`src/rtl/control_unit_pipelined_pkg.sv`:
```
// Shared encodings and pipeline control bundles for the RV32I control unit.
package control_pkg;

    localparam logic [6:0] OP_R      = 7'b0110011;
    localparam logic [6:0] OP_IMM    = 7'b0010011;
    localparam logic [6:0] OP_LOAD   = 7'b0000011;
    localparam logic [6:0] OP_STORE  = 7'b0100011;
    localparam logic [6:0] OP_BRANCH = 7'b1100011;
    localparam logic [6:0] OP_JAL    = 7'b1101111;
    localparam logic [6:0] OP_JALR   = 7'b1100111;
    localparam logic [6:0] OP_LUI    = 7'b0110111;
    localparam logic [6:0] OP_AUIPC  = 7'b0010111;

    localparam logic [2:0] F3_BEQ  = 3'b000;
    localparam logic [2:0] F3_BNE  = 3'b001;
    localparam logic [2:0] F3_BLT  = 3'b100;
    localparam logic [2:0] F3_BGE  = 3'b101;
    localparam logic [2:0] F3_BLTU = 3'b110;
    localparam logic [2:0] F3_BGEU = 3'b111;

    typedef enum logic [1:0] {
        RES_ALU = 2'b00,
        RES_MEM = 2'b01,
        RES_PC4 = 2'b10
    } result_src_e;

    typedef enum logic [2:0] {
        IMM_I = 3'b000,
        IMM_S = 3'b001,
        IMM_B = 3'b010,
        IMM_J = 3'b011,
        IMM_U = 3'b100
    } imm_src_e;

    typedef enum logic [3:0] {
        ALU_ADD   = 4'd0,
        ALU_SUB   = 4'd1,
        ALU_AND   = 4'd2,
        ALU_OR    = 4'd3,
        ALU_XOR   = 4'd4,
        ALU_SLT   = 4'd5,
        ALU_SLTU  = 4'd6,
        ALU_SLL   = 4'd7,
        ALU_SRL   = 4'd8,
        ALU_SRA   = 4'd9,
        ALU_PASSB = 4'd10
    } alu_ctrl_e;

    typedef struct packed {
        logic        reg_write;
        result_src_e result_src;
        logic        mem_write;
        logic        jump;
        logic        branch;
        logic        jalr;
        alu_ctrl_e   alu_control;
        logic        alu_src;
        logic [2:0]  funct3;
        logic        illegal;
    } ctrl_e_t;

    typedef struct packed {
        logic        reg_write;
        result_src_e result_src;
        logic        mem_write;
    } ctrl_m_t;

    typedef struct packed {
        logic        reg_write;
        result_src_e result_src;
    } ctrl_w_t;

    localparam ctrl_e_t CTRL_E_BUBBLE = '0;
    localparam ctrl_m_t CTRL_M_BUBBLE = '0;
    localparam ctrl_w_t CTRL_W_BUBBLE = '0;

    // funct7[5] selects SUB only for register-register adds; SRA/SRAI for either form.
    function automatic alu_ctrl_e alu_decode(input logic [2:0] funct3,
                                             input logic       funct7_5,
                                             input logic       is_r);
        alu_ctrl_e op;
        case (funct3)
            3'b000:  op = (is_r && funct7_5) ? ALU_SUB : ALU_ADD;
            3'b001:  op = ALU_SLL;
            3'b010:  op = ALU_SLT;
            3'b011:  op = ALU_SLTU;
            3'b100:  op = ALU_XOR;
            3'b101:  op = funct7_5 ? ALU_SRA : ALU_SRL;
            3'b110:  op = ALU_OR;
            default: op = ALU_AND;
        endcase
        return op;
    endfunction

endpackage

```
`src/rtl/control_unit_pipelined_if.sv`:
```
// Decode inputs, hazard controls, ALU flags and per-stage control outputs of the control unit.
interface control_unit_pipelined_if #(
    parameter int OP_WIDTH       = 7,
    parameter int FUNCT3_WIDTH   = 3,
    parameter int ALU_CTRL_WIDTH = 4,
    parameter int IMM_SRC_WIDTH  = 3,
    parameter int STAT_WIDTH     = 32
);
    logic [OP_WIDTH-1:0]       opD;
    logic [FUNCT3_WIDTH-1:0]   funct3D;
    logic                      funct7_5D;
    logic                      StallE;
    logic                      FlushE;
    logic                      ZeroE;
    logic                      NE;
    logic                      CE;
    logic                      VE;
    logic [IMM_SRC_WIDTH-1:0]  ImmSrcD;
    logic [ALU_CTRL_WIDTH-1:0] ALUControlE;
    logic                      ALUSrcE;
    logic                      PCSrcE;
    logic                      JalrE;
    logic                      MemWriteM;
    logic                      RegWriteE;
    logic                      RegWriteM;
    logic                      RegWriteW;
    logic [1:0]                ResultSrcE;
    logic [1:0]                ResultSrcM;
    logic [1:0]                ResultSrcW;
    logic                      IllegalE;
    logic [STAT_WIDTH-1:0]     BranchCnt;
    logic [STAT_WIDTH-1:0]     TakenCnt;

    modport slave (
        input  opD, funct3D, funct7_5D, StallE, FlushE, ZeroE, NE, CE, VE,
        output ImmSrcD, ALUControlE, ALUSrcE, PCSrcE, JalrE, MemWriteM,
               RegWriteE, RegWriteM, RegWriteW, ResultSrcE, ResultSrcM, ResultSrcW,
               IllegalE, BranchCnt, TakenCnt
    );

    modport master (
        output opD, funct3D, funct7_5D, StallE, FlushE, ZeroE, NE, CE, VE,
        input  ImmSrcD, ALUControlE, ALUSrcE, PCSrcE, JalrE, MemWriteM,
               RegWriteE, RegWriteM, RegWriteW, ResultSrcE, ResultSrcM, ResultSrcW,
               IllegalE, BranchCnt, TakenCnt
    );
endinterface

```
`src/rtl/control_unit_pipelined_branch.sv`:
```
// E-stage branch/jump resolution from the rs1-rs2 compare flags.
module branch_unit
    import control_pkg::*;
(
    input  logic [2:0] funct3,
    input  logic       zero,
    input  logic       neg,
    input  logic       carry,
    input  logic       ovf,
    input  logic       branch,
    input  logic       jump,
    output logic       pc_src
);
    logic cond;

    always_comb begin
        cond = 1'b0;
        case (funct3)
            F3_BEQ:  cond = zero;
            F3_BNE:  cond = ~zero;
            F3_BLT:  cond = neg ^ ovf;
            F3_BGE:  cond = ~(neg ^ ovf);
            F3_BLTU: cond = ~carry;
            F3_BGEU: cond = carry;
            default: cond = 1'b0;
        endcase
        pc_src = jump | (branch & cond);
    end
endmodule

```
`src/rtl/control_unit_pipelined.sv`:
```
// RV32I pipelined control unit: D decode, E/M/W control registers, E-stage redirect.
// Optional branch statistics counters built when BRANCH_STATS_EN is defined.
module control_unit_pipelined
    import control_pkg::*;
#(
    parameter int OP_WIDTH       = 7,
    parameter int FUNCT3_WIDTH   = 3,
    parameter int ALU_CTRL_WIDTH = 4,
    parameter int IMM_SRC_WIDTH  = 3,
    parameter int STAT_WIDTH     = 32
) (
    input logic                     clk,
    input logic                     rst,
    control_unit_pipelined_if.slave bus
);
    logic [OP_WIDTH-1:0]     op_d;
    logic [FUNCT3_WIDTH-1:0] funct3_d;
    imm_src_e                imm_src;
    ctrl_e_t                 dec;
    ctrl_e_t                 e_q;
    ctrl_m_t                 m_q;
    ctrl_w_t                 w_q;
    logic                    pc_src;

    assign op_d     = bus.opD;
    assign funct3_d = bus.funct3D;

    always_comb begin
        dec        = CTRL_E_BUBBLE;
        imm_src    = IMM_I;
        dec.funct3 = funct3_d;
        case (op_d)
            OP_R: begin
                dec.reg_write   = 1'b1;
                dec.alu_control = alu_decode(funct3_d, bus.funct7_5D, 1'b1);
            end
            OP_IMM: begin
                dec.reg_write   = 1'b1;
                dec.alu_src     = 1'b1;
                dec.alu_control = alu_decode(funct3_d, bus.funct7_5D, 1'b0);
            end
            OP_LOAD: begin
                dec.reg_write  = 1'b1;
                dec.alu_src    = 1'b1;
                dec.result_src = RES_MEM;
            end
            OP_STORE: begin
                imm_src       = IMM_S;
                dec.mem_write = 1'b1;
                dec.alu_src   = 1'b1;
            end
            OP_BRANCH: begin
                imm_src = IMM_B;
                if (funct3_d == 3'b010 || funct3_d == 3'b011) begin
                    dec.illegal = 1'b1;
                end else begin
                    dec.branch      = 1'b1;
                    dec.alu_control = ALU_SUB;
                end
            end
            OP_JAL: begin
                imm_src        = IMM_J;
                dec.reg_write  = 1'b1;
                dec.result_src = RES_PC4;
                dec.jump       = 1'b1;
            end
            OP_JALR: begin
                dec.reg_write  = 1'b1;
                dec.result_src = RES_PC4;
                dec.jump       = 1'b1;
                dec.jalr       = 1'b1;
                dec.alu_src    = 1'b1;
            end
            OP_LUI: begin
                imm_src         = IMM_U;
                dec.reg_write   = 1'b1;
                dec.alu_src     = 1'b1;
                dec.alu_control = ALU_PASSB;
            end
            OP_AUIPC: begin
                imm_src       = IMM_U;
                dec.reg_write = 1'b1;
                dec.alu_src   = 1'b1;
            end
            default: dec.illegal = 1'b1;
        endcase
    end

    // Flush wins over stall: a redirect or load-use bubble must not be held.
    always_ff @(posedge clk) begin
        if (rst || bus.FlushE) begin
            e_q <= CTRL_E_BUBBLE;
        end else if (!bus.StallE) begin
            e_q <= dec;
        end
    end

    always_ff @(posedge clk) begin
        if (rst || bus.StallE) begin
            m_q <= CTRL_M_BUBBLE;
        end else begin
            m_q <= '{reg_write: e_q.reg_write, result_src: e_q.result_src,
                     mem_write: e_q.mem_write};
        end
    end

    always_ff @(posedge clk) begin
        if (rst) begin
            w_q <= CTRL_W_BUBBLE;
        end else begin
            w_q <= '{reg_write: m_q.reg_write, result_src: m_q.result_src};
        end
    end

    branch_unit u_branch (
        .funct3 (e_q.funct3),
        .zero   (bus.ZeroE),
        .neg    (bus.NE),
        .carry  (bus.CE),
        .ovf    (bus.VE),
        .branch (e_q.branch),
        .jump   (e_q.jump),
        .pc_src (pc_src)
    );

    assign bus.ImmSrcD     = IMM_SRC_WIDTH'(imm_src);
    assign bus.ALUControlE = ALU_CTRL_WIDTH'(e_q.alu_control);
    assign bus.ALUSrcE     = e_q.alu_src;
    assign bus.PCSrcE      = pc_src;
    assign bus.JalrE       = e_q.jalr;
    assign bus.IllegalE    = e_q.illegal;
    assign bus.RegWriteE   = e_q.reg_write;
    assign bus.ResultSrcE  = e_q.result_src;
    assign bus.MemWriteM   = m_q.mem_write;
    assign bus.RegWriteM   = m_q.reg_write;
    assign bus.ResultSrcM  = m_q.result_src;
    assign bus.RegWriteW   = w_q.reg_write;
    assign bus.ResultSrcW  = w_q.result_src;

`ifdef BRANCH_STATS_EN
    logic [STAT_WIDTH-1:0] branch_cnt;
    logic [STAT_WIDTH-1:0] taken_cnt;

    // A stalled branch is counted once, on the edge that releases it from E.
    always_ff @(posedge clk) begin
        if (rst) begin
            branch_cnt <= '0;
            taken_cnt  <= '0;
        end else if (e_q.branch && !bus.StallE) begin
            if (branch_cnt != '1) branch_cnt <= branch_cnt + STAT_WIDTH'(1);
            if (pc_src && taken_cnt != '1) taken_cnt <= taken_cnt + STAT_WIDTH'(1);
        end
    end

    assign bus.BranchCnt = branch_cnt;
    assign bus.TakenCnt  = taken_cnt;
`else
    assign bus.BranchCnt = {STAT_WIDTH{1'b0}};
    assign bus.TakenCnt  = {STAT_WIDTH{1'b0}};
`endif

endmodule

```
`src/flat_wrapper.sv`:
```
// flat-port wrapper written by rule: the top's interface ports become plain ports
module control_unit_pipelined_flat import control_pkg::*;
#(
    parameter int OP_WIDTH       = 7,
    parameter int FUNCT3_WIDTH   = 3,
    parameter int ALU_CTRL_WIDTH = 4,
    parameter int IMM_SRC_WIDTH  = 3,
    parameter int STAT_WIDTH     = 32
)
  (clk, rst, bus_opD, bus_funct3D, bus_funct7_5D, bus_StallE, bus_FlushE, bus_ZeroE, bus_NE, bus_CE, bus_VE, bus_ImmSrcD, bus_ALUControlE, bus_ALUSrcE, bus_PCSrcE, bus_JalrE, bus_MemWriteM, bus_RegWriteE, bus_RegWriteM, bus_RegWriteW, bus_ResultSrcE, bus_ResultSrcM, bus_ResultSrcW, bus_IllegalE, bus_BranchCnt, bus_TakenCnt);
  control_unit_pipelined_if #(.OP_WIDTH(OP_WIDTH), .FUNCT3_WIDTH(FUNCT3_WIDTH), .ALU_CTRL_WIDTH(ALU_CTRL_WIDTH), .IMM_SRC_WIDTH(IMM_SRC_WIDTH), .STAT_WIDTH(STAT_WIDTH)) bus_i ();
  input logic clk;
  input logic rst;
  input wire logic [$bits(bus_i.opD)-1:0] bus_opD;
  input wire logic [$bits(bus_i.funct3D)-1:0] bus_funct3D;
  input wire logic [$bits(bus_i.funct7_5D)-1:0] bus_funct7_5D;
  input wire logic [$bits(bus_i.StallE)-1:0] bus_StallE;
  input wire logic [$bits(bus_i.FlushE)-1:0] bus_FlushE;
  input wire logic [$bits(bus_i.ZeroE)-1:0] bus_ZeroE;
  input wire logic [$bits(bus_i.NE)-1:0] bus_NE;
  input wire logic [$bits(bus_i.CE)-1:0] bus_CE;
  input wire logic [$bits(bus_i.VE)-1:0] bus_VE;
  output wire logic [$bits(bus_i.ImmSrcD)-1:0] bus_ImmSrcD;
  output wire logic [$bits(bus_i.ALUControlE)-1:0] bus_ALUControlE;
  output wire logic [$bits(bus_i.ALUSrcE)-1:0] bus_ALUSrcE;
  output wire logic [$bits(bus_i.PCSrcE)-1:0] bus_PCSrcE;
  output wire logic [$bits(bus_i.JalrE)-1:0] bus_JalrE;
  output wire logic [$bits(bus_i.MemWriteM)-1:0] bus_MemWriteM;
  output wire logic [$bits(bus_i.RegWriteE)-1:0] bus_RegWriteE;
  output wire logic [$bits(bus_i.RegWriteM)-1:0] bus_RegWriteM;
  output wire logic [$bits(bus_i.RegWriteW)-1:0] bus_RegWriteW;
  output wire logic [$bits(bus_i.ResultSrcE)-1:0] bus_ResultSrcE;
  output wire logic [$bits(bus_i.ResultSrcM)-1:0] bus_ResultSrcM;
  output wire logic [$bits(bus_i.ResultSrcW)-1:0] bus_ResultSrcW;
  output wire logic [$bits(bus_i.IllegalE)-1:0] bus_IllegalE;
  output wire logic [$bits(bus_i.BranchCnt)-1:0] bus_BranchCnt;
  output wire logic [$bits(bus_i.TakenCnt)-1:0] bus_TakenCnt;
  assign bus_i.opD = bus_opD;
  assign bus_i.funct3D = bus_funct3D;
  assign bus_i.funct7_5D = bus_funct7_5D;
  assign bus_i.StallE = bus_StallE;
  assign bus_i.FlushE = bus_FlushE;
  assign bus_i.ZeroE = bus_ZeroE;
  assign bus_i.NE = bus_NE;
  assign bus_i.CE = bus_CE;
  assign bus_i.VE = bus_VE;
  assign bus_ImmSrcD = bus_i.ImmSrcD;
  assign bus_ALUControlE = bus_i.ALUControlE;
  assign bus_ALUSrcE = bus_i.ALUSrcE;
  assign bus_PCSrcE = bus_i.PCSrcE;
  assign bus_JalrE = bus_i.JalrE;
  assign bus_MemWriteM = bus_i.MemWriteM;
  assign bus_RegWriteE = bus_i.RegWriteE;
  assign bus_RegWriteM = bus_i.RegWriteM;
  assign bus_RegWriteW = bus_i.RegWriteW;
  assign bus_ResultSrcE = bus_i.ResultSrcE;
  assign bus_ResultSrcM = bus_i.ResultSrcM;
  assign bus_ResultSrcW = bus_i.ResultSrcW;
  assign bus_IllegalE = bus_i.IllegalE;
  assign bus_BranchCnt = bus_i.BranchCnt;
  assign bus_TakenCnt = bus_i.TakenCnt;
  control_unit_pipelined #(.OP_WIDTH(OP_WIDTH), .FUNCT3_WIDTH(FUNCT3_WIDTH), .ALU_CTRL_WIDTH(ALU_CTRL_WIDTH), .IMM_SRC_WIDTH(IMM_SRC_WIDTH), .STAT_WIDTH(STAT_WIDTH)) u_core (.clk(clk), .rst(rst), .bus(bus_i));
endmodule
```
`config.mk`:
```
export PLATFORM = asap7
export DESIGN_NAME = control_unit_pipelined_flat
export DESIGN_NICKNAME = d
export VERILOG_FILES = /design/src/rtl/control_unit_pipelined_pkg.sv /design/src/rtl/control_unit_pipelined_if.sv /design/src/rtl/control_unit_pipelined_branch.sv /design/src/rtl/control_unit_pipelined.sv /design/src/flat_wrapper.sv
export SDC_FILE = /design/constraint.sdc
export NUM_CORES = 1
export LEC_CHECK = 0
export BUFFER_PORTS_ARGS = -buffer_cell BUFx4_ASAP7_75t_R
export CORE_ASPECT_RATIO = 1.5
export CORE_UTILIZATION = 45
export CORNER = BC
export DETAILED_ROUTE_END_ITERATION = 6
export GPL_TIMING_DRIVEN = 0
export PLACE_DENSITY = 0.82
export SYNTH_ARGS = -nofsm -noshare
export SYNTH_HDL_FRONTEND = slang
export SYNTH_SLANG_ARGS = --single-unit
```
`constraint.sdc`:
```
# times in ps, capacitances in fF
create_clock -name clk -period 185 [get_ports clk]
set_clock_uncertainty 5 [all_clocks]
set_input_delay 27.75 -clock clk [delete_from_list [all_inputs] [get_ports clk]]
set_output_delay 27.75 -clock clk [all_outputs]
set_load 5 [all_outputs]
```
== Word-level counts from Yosys, hierarchy flattened ==
Cells that the tools add are included.
Word-level totals
  flip-flop bits (word level): 23
  bits in latches: 0
  memory bits (writable): 0
  memory bits (read-only): 0
  bits of input ports: 19
  output and inout bits: 85
  memories: 0
Operators by class
  add/subtract/negate cells: 0
  multipliers: 0
  divide/modulo/power cells: 0
  order comparisons: 0
  equal/unequal tests: 20
  shifts and indexed selects: 0
  muxes and demuxes: 18
  bitwise gates (word level): 6
  reduce and logical (&&, ||, !) cells: 10
Operator list (number)
  $pmux W4 S7: 2
  $eq A3 B3 Y1 const B: 7
  $eq A7 B6 Y1 const B: 3
  $eq A7 B7 Y1 const B: 3
  $pmux W4 S4: 1
  $eq A7 B5 Y1 const B: 2
  $pmux W3 S4: 1
  $mux W1: 11
  $reduce_or A8 Y1: 1
  $eq A7 B2 Y1 const B: 1
  $reduce_or A7 Y1: 1
  $eq A3 B1 Y1 const B: 2
  $eq A3 B2 Y1 const B: 2
  $logic_not A3 Y1: 2
  $pmux W1 S6: 1
  $reduce_or A6 Y1: 1
  $pmux W2 S2: 1
  $reduce_or A2 Y1: 2
  $logic_or A1 B1 Y1: 3
  $not A1 Y1: 3
  $pmux W1 S2: 1
  $and A1 B1 Y1: 1
  $or A1 B1 Y1: 1
  $xor A1 B1 Y1: 1

== Depth between registers and ports, before layout ==
Gate-level depths: netlist of run 1.
  word-level depth: 5
  depth in mapped cells: 6

== Hierarchy ==
A second synthesis of run 1 with hierarchy kept.
Second synthesis, totals
  cell total of the unflattened synthesis: 211
  area, all modules: 22.759 um2
Modules (own cells, without submodules)
  control_unit_pipelined: instances 1, cells an instance 201, area each 21.637 um2, seq. area each 6.415 um2
  branch_unit: instances 1, cells an instance 10, area each 1.123 um2, seq. area each 0.000 um2

== Worst setup path after synthesis of run 1 ==
No wires, ideal clock.
  kind: input port to output port
  from: input bus_VE
  to: output bus_PCSrcE
  arrival: 130.5 ps
  required time: 152.2 ps
  path slack: 21.8 ps
  stages: 5
  path buffers: 0
  cells stage by stage: XNOR2x2 > OA21x2 > OA211x2 > OR3x1 > NAND2x1
On the way
  longest elaborated chain between the ends: 5
Ends and longest elaborated chain
  start: declaration: RTL line flat_wrapper.sv:22  | input wire logic [$bits(bus_i.VE)-1:0] bus_VE;
  $xor A1 B1 Y1 (*): RTL line control_unit_pipelined_branch.sv:21, control_unit_pipelined_branch.sv:22
  $not A1 Y1: RTL line control_unit_pipelined_branch.sv:22  | F3_BGE: cond = ~(neg ^ ovf);
  $pmux W1 S6 (*): RTL line control_unit_pipelined_branch.sv:18  | case (funct3)
  $and A1 B1 Y1 (*): RTL line control_unit_pipelined_branch.sv:27  | pc_src = jump | (branch & cond);
  $or A1 B1 Y1 (*): RTL line control_unit_pipelined_branch.sv:27
  end: declaration: RTL line flat_wrapper.sv:26  | output wire logic [$bits(bus_i.PCSrcE)-1:0] bus_PCSrcE;
Every way passes the cells marked *; elsewhere a longest branch is shown, timed or not.

== Worst setup path after layout of run 1 ==
  from: register u_core.e_q[3] (netlist bit)
  to: output bus_PCSrcE
On the way
  longest elaborated chain between the ends: 4
  elaborated cells between the ends (all ways): 9
  classes of those cells: 5 x eq/ne; 1 x mux; 2 x bitwise; 1 x reduce/logical
Ends and longest elaborated chain
  start: declaration: RTL line control_unit_pipelined.sv:20  | ctrl_e_t e_q;
  start signal: assignment: RTL line control_unit_pipelined.sv:92  | e_q <= CTRL_E_BUBBLE;
  start signal: assignment: RTL line control_unit_pipelined.sv:94  | e_q <= dec;
  $eq A3 B3 Y1, or another cell as far along: RTL line control_unit_pipelined_branch.sv:18
  $pmux W1 S6 (*): RTL line control_unit_pipelined_branch.sv:18
  $and A1 B1 Y1 (*): RTL line control_unit_pipelined_branch.sv:27
  $or A1 B1 Y1 (*): RTL line control_unit_pipelined_branch.sv:27
Marked as above.

==> results of run 1 <==
==> through the flow <==
| stage | worst slack [ps] | hold WS, ps |
|---|---|---|
| finish | -26.2 | 4.25 |
| global route | -31.8 | 4.07 |
| CTS | -26.8 | 4.32 |
| detailed placement | -7.59 | 31.4 |
| global placement | -7.38 | 31.3 |
| floorplan | 21.8 | 30.8 |
==> layout by cell type (no fill, tap or decap), types with 2 or more instances in the layout <==
| cell type | synthesis | layout |
|---|---|---|
| BUFx2 | 72 | 76 |
| TIELOx1 | 1 | 64 |
| BUFx4 | 0 | 35 |
| INVx1 | 30 | 30 |
| DFFHQNx1 | 22 | 22 |
| NOR2x1 | 11 | 11 |
| OA211x2 | 10 | 10 |
| OR4x1 | 7 | 7 |
| NAND2x1 | 6 | 6 |
| AO21x1 | 6 | 6 |
| AND2x2 | 6 | 6 |
| AND3x1 | 4 | 4 |
| OA21x2 | 4 | 4 |
| AOI211x1 | 4 | 4 |
| AOI21x1 | 4 | 4 |
| OR2x2 | 4 | 4 |
| BUFx6f | 2 | 3 |
| OR3x1 | 3 | 3 |
| OAI21x1 | 3 | 3 |
| AND4x1 | 2 | 2 |
| OR4x2 | 2 | 2 |
==> state kept, by name (all words and copies together), names as in the netlist <==
signal / count
u_core.bus.ALUControlE: 4
u_core.bus.ALUSrcE: 1
u_core.bus.IllegalE: 1
u_core.bus.JalrE: 1
u_core.bus.MemWriteM: 1
u_core.bus.RegWriteE: 1
u_core.bus.RegWriteM: 1
u_core.bus.RegWriteW: 1
u_core.bus.ResultSrcE: 1
u_core.bus.ResultSrcM: 2
u_core.bus.ResultSrcW: 2
u_core.e_q: 6
==> synth_stat cells <==
master | n | area [µm²]
BUFx2 | 72 | 5.25
INVx1 | 30 | 1.31
DFFHQNx1 | 22 | 6.42
NOR2x1 | 11 | 0.962
OA211x2 | 10 | 1.17
OR4x1 | 7 | 0.714
AND2x2 | 6 | 0.525
AO21x1 | 6 | 0.525
NAND2x1 | 6 | 0.525
AND3x1 | 4 | 0.350
AOI211x1 | 4 | 0.700
AOI21x1 | 4 | 0.467
OA21x2 | 4 | 0.408
OR2x2 | 4 | 0.350
OAI21x1 | 3 | 0.350
OR3x1 | 3 | 0.262
AND4x1 | 2 | 0.204
BUFx6f | 2 | 0.292
OR4x2 | 2 | 0.233
AND3x2 | 1 | 0.102
AND4x2 | 1 | 0.117
AO221x1 | 1 | 0.146
AO32x1 | 1 | 0.117
BUFx3 | 1 | 0.0875
OR5x1 | 1 | 0.117
TIELOx1 | 1 | 0.0437
XNOR2x2 | 1 | 0.160
==> worst register-to-register path, stage delays in order, from the launching register on <==
cell and delay [ps]:
DFFHQNx1 48, INVx1 12, AO21x1 15, AND2x2 14
==> path summary, 6_finish.rpt <==
kind	from	endpoint	slack, ps	depth (start not counted)
setup reg to reg	u_core.e_q[11]	u_core.e_q[11]	87	3
setup / recovery	u_core.e_q[3]	bus_PCSrcE	-26	5
hold / removal	bus_opD[5]	u_core.bus.ResultSrcE[0]	4	3
hold reg to reg	u_core.bus.ResultSrcE[0]	u_core.bus.ResultSrcM[0]	32	1
==> routing by layer <==
metal,global-route usage (%),vias to the layer above,part of all wire [%]
M6,0,0,0
M4,4.36,46,18
M3,12.3,150,43
M7,0,-,0
M2,11.7,775,30
M1,-,753,-
M5,3.47,0,8.1
==> layout make-up <==
| class | instances | share of cell area (%) |
|---|---|---|
| buffer | 75 | 18.4 |
| clock buffer | 3 | 0.716 |
| clock inverter | 1 | 0.239 |
| inverter | 30 | 4.30 |
| multi-input combinational | 82 | 27.8 |
| sequential | 22 | 21.0 |
| tap | 62 | 5.92 |
| tie | 64 | 9.16 |
| timing repair buffer | 37 | 12.4 |
==> power breakdown <==
part / switching, µW / internal [µW] / total (µW)
clock: 57.9 / 25.3 / 83.3
combinational: 93.1 / 58.1 / 151
sequential: 2.16 / 182 / 184
==> cells by family after synthesis <==
kind of cell,after synthesis,synth area share (%)
AND/OR/NAND/NOR,48,20.4
flip-flops,22,29.3
AO/OA/AOI/OAI,33,17.7
other,1,0.200
XOR/XNOR,1,0.732
buffers and inverters,105,31.7
==> what timing repair did <==
action                     in CTS  in global routing
setup endpoints to repair       1                  1
cloned                          0                  0
hold buffers                    1                  0
resized for setup               2                  0
hold endpoints to repair        3                  0
pin swaps                       2                  0
==> flow_metrics.py, run 1 <==
metrics = {
    "worst_setup_path": {
        "cp_top_family": "simple AND/OR/NAND/NOR gates",
        "worstPathRequired_ps": 152,
        "cp_cell_sequence": "OR3x1 -> OA211x2 -> OR3x1 -> NAND2x1 -> BUFx6f",
        "crit_top_cell": "OR3x1",
        "path_max_fanout": 4,
        "critPathSlowestCell": "DFFHQNx1",
        "criticalPathCategory": "reg2out",
        "worstPathArrival_ps": 178,
        "cp-end-kind": "output port",
        "critPathBufInv": 1,
        "critPathLaunchType": "flop",
        "worst_path_largest_cell_delay_ps": 48,
    },
    "timing": {
        "slew_viol_final": 0,
        "fin_crit_sh_pct": 114,
        "setup_ws_ps": -26.2,
        "slew_headroom_pct": 84.0,
        "fin_crit_ps": 211,
        "finalSetupTns_ps": -26.2,
        "hold_viol_final": 0,
        "rsz0062_at_grt": "true",
        "setup_viol": 1,
        "fmax_mhz": 4740,
        "tightest_slew_ps": 51.1,
    },
    "place": {
        "place_inst": 371,
        "placed_area_um2": 30.1,
        "hpwlAfterDp_um": 381,
        "port_buffers": 36,
        "place_congestion": 0.518,
    },
    "clock_network": {
        "clk_pin_slew_ps": 29,
        "numCtsBuffers": 3,
        "clockBufferDepth": 2,
        "clockRootBuffer": "BUFx2",
        "tritoncts": "built",
        "clock-sinks": 22,
        "insertion_delay_ps": 36,
        "postCtsSetupBuffers": 0,
        "cts_htree_levels": 1,
    },
    "synthesis": {
        "synth_seq_cells": 22,
        "synthDistinctLibCells": 27,
        "synth_warnings": 1,
        "synth.yosys.seq_area_share_pct": 29.3,
        "synth_area_um2": 21.9,
        "syn_inst": 210,
        "synth_area_per_cell_um2": 0.104,
    },
    "pwr": {
        "p_leak_uw": 0.0187,
        "power_density_nw_per_um2": 13700,
        "finalPower_uw": 418,
        "vdd_drop_max_v": 0.00688,
    },
    "cells_and_area": {
        "regArea_um2": 6.42,
        "stdcell_count": 376,
        "fin_util_pct": 65.0,
        "design_area_um2": 30.5,
        "drive_gt1_share_pct": 46.2,
        "syn2layout_area_growth_pct": 39.5,
        "fin_nets": 334,
        "fill_cells": 292,
        "multi_input_area_um2": 8.50,
        "diodes": 0,
    },
    "status": {
        "violations": "negative setup slack",
        "status": "finished, violations left",
    },
    "floorplan": {
        "die_h_um": 10.5,
        "initial_core_util_pct": 46.6,
        "core_region_area_um2": 47.0,
        "rows": 31,
        "die_w_um": 7.70,
        "dieArea_um2": 81.1,
        "pin_count": 104,
    },
    "routing": {
        "wl_m4_um": 76,
        "ant_nets": 0,
        "drc_errors": 0,
        "viasPerCell": 4.59,
        "m2_length_um": 132,
        "drt-wirelength-per-cell_um": 1.15,
        "drt_iter0_drc": 14,
        "wirelength_um": 433,
        "dr_wl_m3_um": 188,
        "dr.pass1.iters": 2,
        "via_count": 1724,
    },
    "global_routing": {
        "grt_use_total_pct": 6.46,
        "grt_pass1_vias": 1664,
        "grt_pass1_wl_um": 695,
        "grt_max_degree": 14,
        "grt_remaining_overflow": 0,
    },
    "job": {
        "drv_cap": 0,
    },
    "hold_path": {
        "hp-class": "in2reg",
    },
}
Note: power is estimated with default switching activity, not from simulation.
==> inputs of run 2 (changes only) <==
REMOVE_ABC_BUFFERS = 1   (was default)
==> run 2 against run 1 <==
  * The run still ends with negative setup slack unresolved
  * Clock power rose by 1%
  * First-iteration DRC count rose by 43%
  * Setup slack got worse by 2.5 ps
  * Global-route usage fell by 0.42 points
  * Register-to-register slack barely moved
  * Combinational power fell by 21%
  * Sequential share of layout area rose by 4.4 points
  * Routed wire length fell by 6.2%
  * Die area did not move
  * Sequential cell count did not move
  * Total power fell by 7.5%
  * Hold slack improved by 4.9 ps
==> flow_metrics.py, run 2 (synthesized netlist as in run 1, its figures left out) <==
metrics = {
    "timing": {
        "tightest_slew_ps": 52.4,
        "slew_viol_final": 0,
        "setup_viol": 1,
        "fmax_mhz": 4680,
        "rsz0062_at_grt": "true",
        "hold_viol_final": 0,
        "fin_crit_ps": 214,
        "slew_headroom_pct": 83.6,
        "fin_crit_sh_pct": 116,
        "setup_ws_ps": -28.7,
    },
    "floorplan": {
        "die_h_um": 10.5,
        "pin_count": 104,
        "dieArea_um2": 81.1,
        "rows": 31,
        "die_w_um": 7.70,
        "core_region_area_um2": 47.0,
        "initial_core_util_pct": 46.6,
    },
    "routing": {
        "drt-wirelength-per-cell_um": 1.34,
        "via_count": 1510,
        "dr.pass1.iters": 2,
        "viasPerCell": 4.97,
        "ant_nets": 0,
        "wirelength_um": 406,
        "drt_iter0_drc": 20,
        "drc_errors": 0,
    },
    "job": {
        "drv_cap": 0,
    },
    "worst_setup_path": {
        "worstPathRequired_ps": 152,
        "path_max_fanout": 4,
        "r2r-end": "u_core.e_q[11]",
        "cp-end-kind": "output port",
        "criticalPathCategory": "reg2out",
        "rrSetupSlack_ps": 86,
        "worstPathArrival_ps": 181,
        "critPathLaunchType": "flop",
        "worst_r2r_path_depth": 3,
        "reg2reg_from": "u_core.e_q[11]",
    },
    "cells_and_area": {
        "fin_util_pct": 53.7,
        "largest_reg_flops": 6,
        "diodes": 0,
        "syn2layout_area_growth_pct": 15.2,
        "max_flop_register": "u_core.e_q",
        "design_area_um2": 25.2,
        "drive_gt1_share_pct": 30.2,
        "stdcell_count": 304,
        "mostFrequentLayoutCells": "64 x TIELOx1, 38 x BUFx4, 30 x INVx1, 22 x DFFHQNx1, 11 x NOR2x1",
        "fin_nets": 262,
        "mostFrequentLayoutCell": "TIELOx1",
        "fill_cells": 296,
        "multi_input_area_um2": 8.50,
        "regArea_um2": 6.42,
    },
    "hold_path": {
        "min_to": "u_core.bus.ResultSrcW[0]",
        "min-delay-start": "rst",
        "whs_path_depth": 3,
        "hp-class": "in2reg",
    },
    "global_routing": {
        "busiest_layer": "M3",
        "use_m3_pct": 11.0,
        "grt_pass1_vias": 1533,
        "grt.m4_usage_pct": 4.77,
        "grt_use_total_pct": 6.03,
        "grt_remaining_overflow": 0,
        "gr-usage-m2_pct": 10.9,
        "grt_max_degree": 20,
        "grt_pass1_wl_um": 648,
    },
    "place": {
        "placed_area_um2": 24.8,
        "port_buffers": 39,
        "place_inst": 299,
        "hpwlAfterDp_um": 351,
        "pre_cts_ws_ps": -9.01,
        "place_congestion": 0.512,
    },
    "clock_network": {
        "insertion_delay_ps": 36,
        "numCtsBuffers": 3,
        "clockBufferDepth": 2,
        "tritoncts": "built",
        "clockRootBuffer": "BUFx2",
        "clock-sinks": 22,
        "clk_pin_slew_ps": 29,
        "cts_htree_levels": 1,
        "postCtsSetupBuffers": 0,
    },
    "pwr": {
        "p_leak_uw": 0.0136,
        "power_density_nw_per_um2": 15300,
        "vdd_drop_max_v": 0.00565,
    },
    "status": {
        "status": "finished, violations left",
        "violations": "negative setup slack",
    },
}
-- run 2: cell types whose count changed in the layout (fill, tap and decap cells not counted) --
cell,delta
BUFx2,-72
BUFx3,-1
BUFx4,+3
BUFx6f,-2
-- run 2: final cells by class --
cell class | count | share of cell area (%)
Clock buffer | 3 | 0.867
Clock inverter | 1 | 0.289
Inverter | 30 | 5.20
Multi-Input combinational cell | 82 | 33.7
Sequential cell | 22 | 25.4
Tap cell | 62 | 7.17
Tie cell | 64 | 11.1
Timing Repair Buffer | 40 | 16.2
-- run 2: layer usage --
metal  vias to the layer above  wire, µm  part of all wire (%)
M7                           -         0                     0
M6                           0         0                     0
M5                           0        32                   7.9
M4                          44        70                    17
M3                         127       171                    42
M2                         730       131                    32
M1                         609         -                     -
-- run 2: repair_timing --
action,4_1_cts,5_1_grt
endpoints found under the hold margin,3,0
pin swaps,4,0
endpoints found under the setup margin,1,1
gates resized for setup,2,0
cloned,0,0
hold buffers,1,0
-- run 2: worst max path at each step --
| stage | from | to | slack [ps] | depth (start not counted) |
|---|---|---|---|---|
| finish | u_core.e_q[3] | bus_PCSrcE | -29 | 5 |
| global route | u_core.e_q[3] | bus_PCSrcE | -37 | 6 |
| CTS | u_core.e_q[3] | bus_PCSrcE | -29 | 5 |
| detailed placement | bus_VE | bus_PCSrcE | -9 | 7 |
| global placement | bus_NE | bus_PCSrcE | -8 | 7 |
| floorplan | bus_opD[1] | u_core.bus.RegWriteE | 16 | 5 |
-- run 2: metrics by stage --
step,total power (µW),TNS [ps],hold WS (ps)
floorplan,277,0,18.0
global route,397,-37.0,7.66
finish,387,-28.7,9.12
global placement,307,-8.48,31.3
detailed placement,308,-9.01,31.6
CTS,387,-29.3,8.17
-- run 2: power by group --
part | switching, µW | internal, µW
clock network | 58.7 | 25.4
registers | 2.24 | 182
logic | 86.5 | 32.5
-- run 2: critical path, stage by stage, from the launching register on --
cell and delay (ps):
DFFHQNx1 49, OR3x1 22, OA211x2 25, OR3x1 21, NAND2x1 12, BUFx6f 15
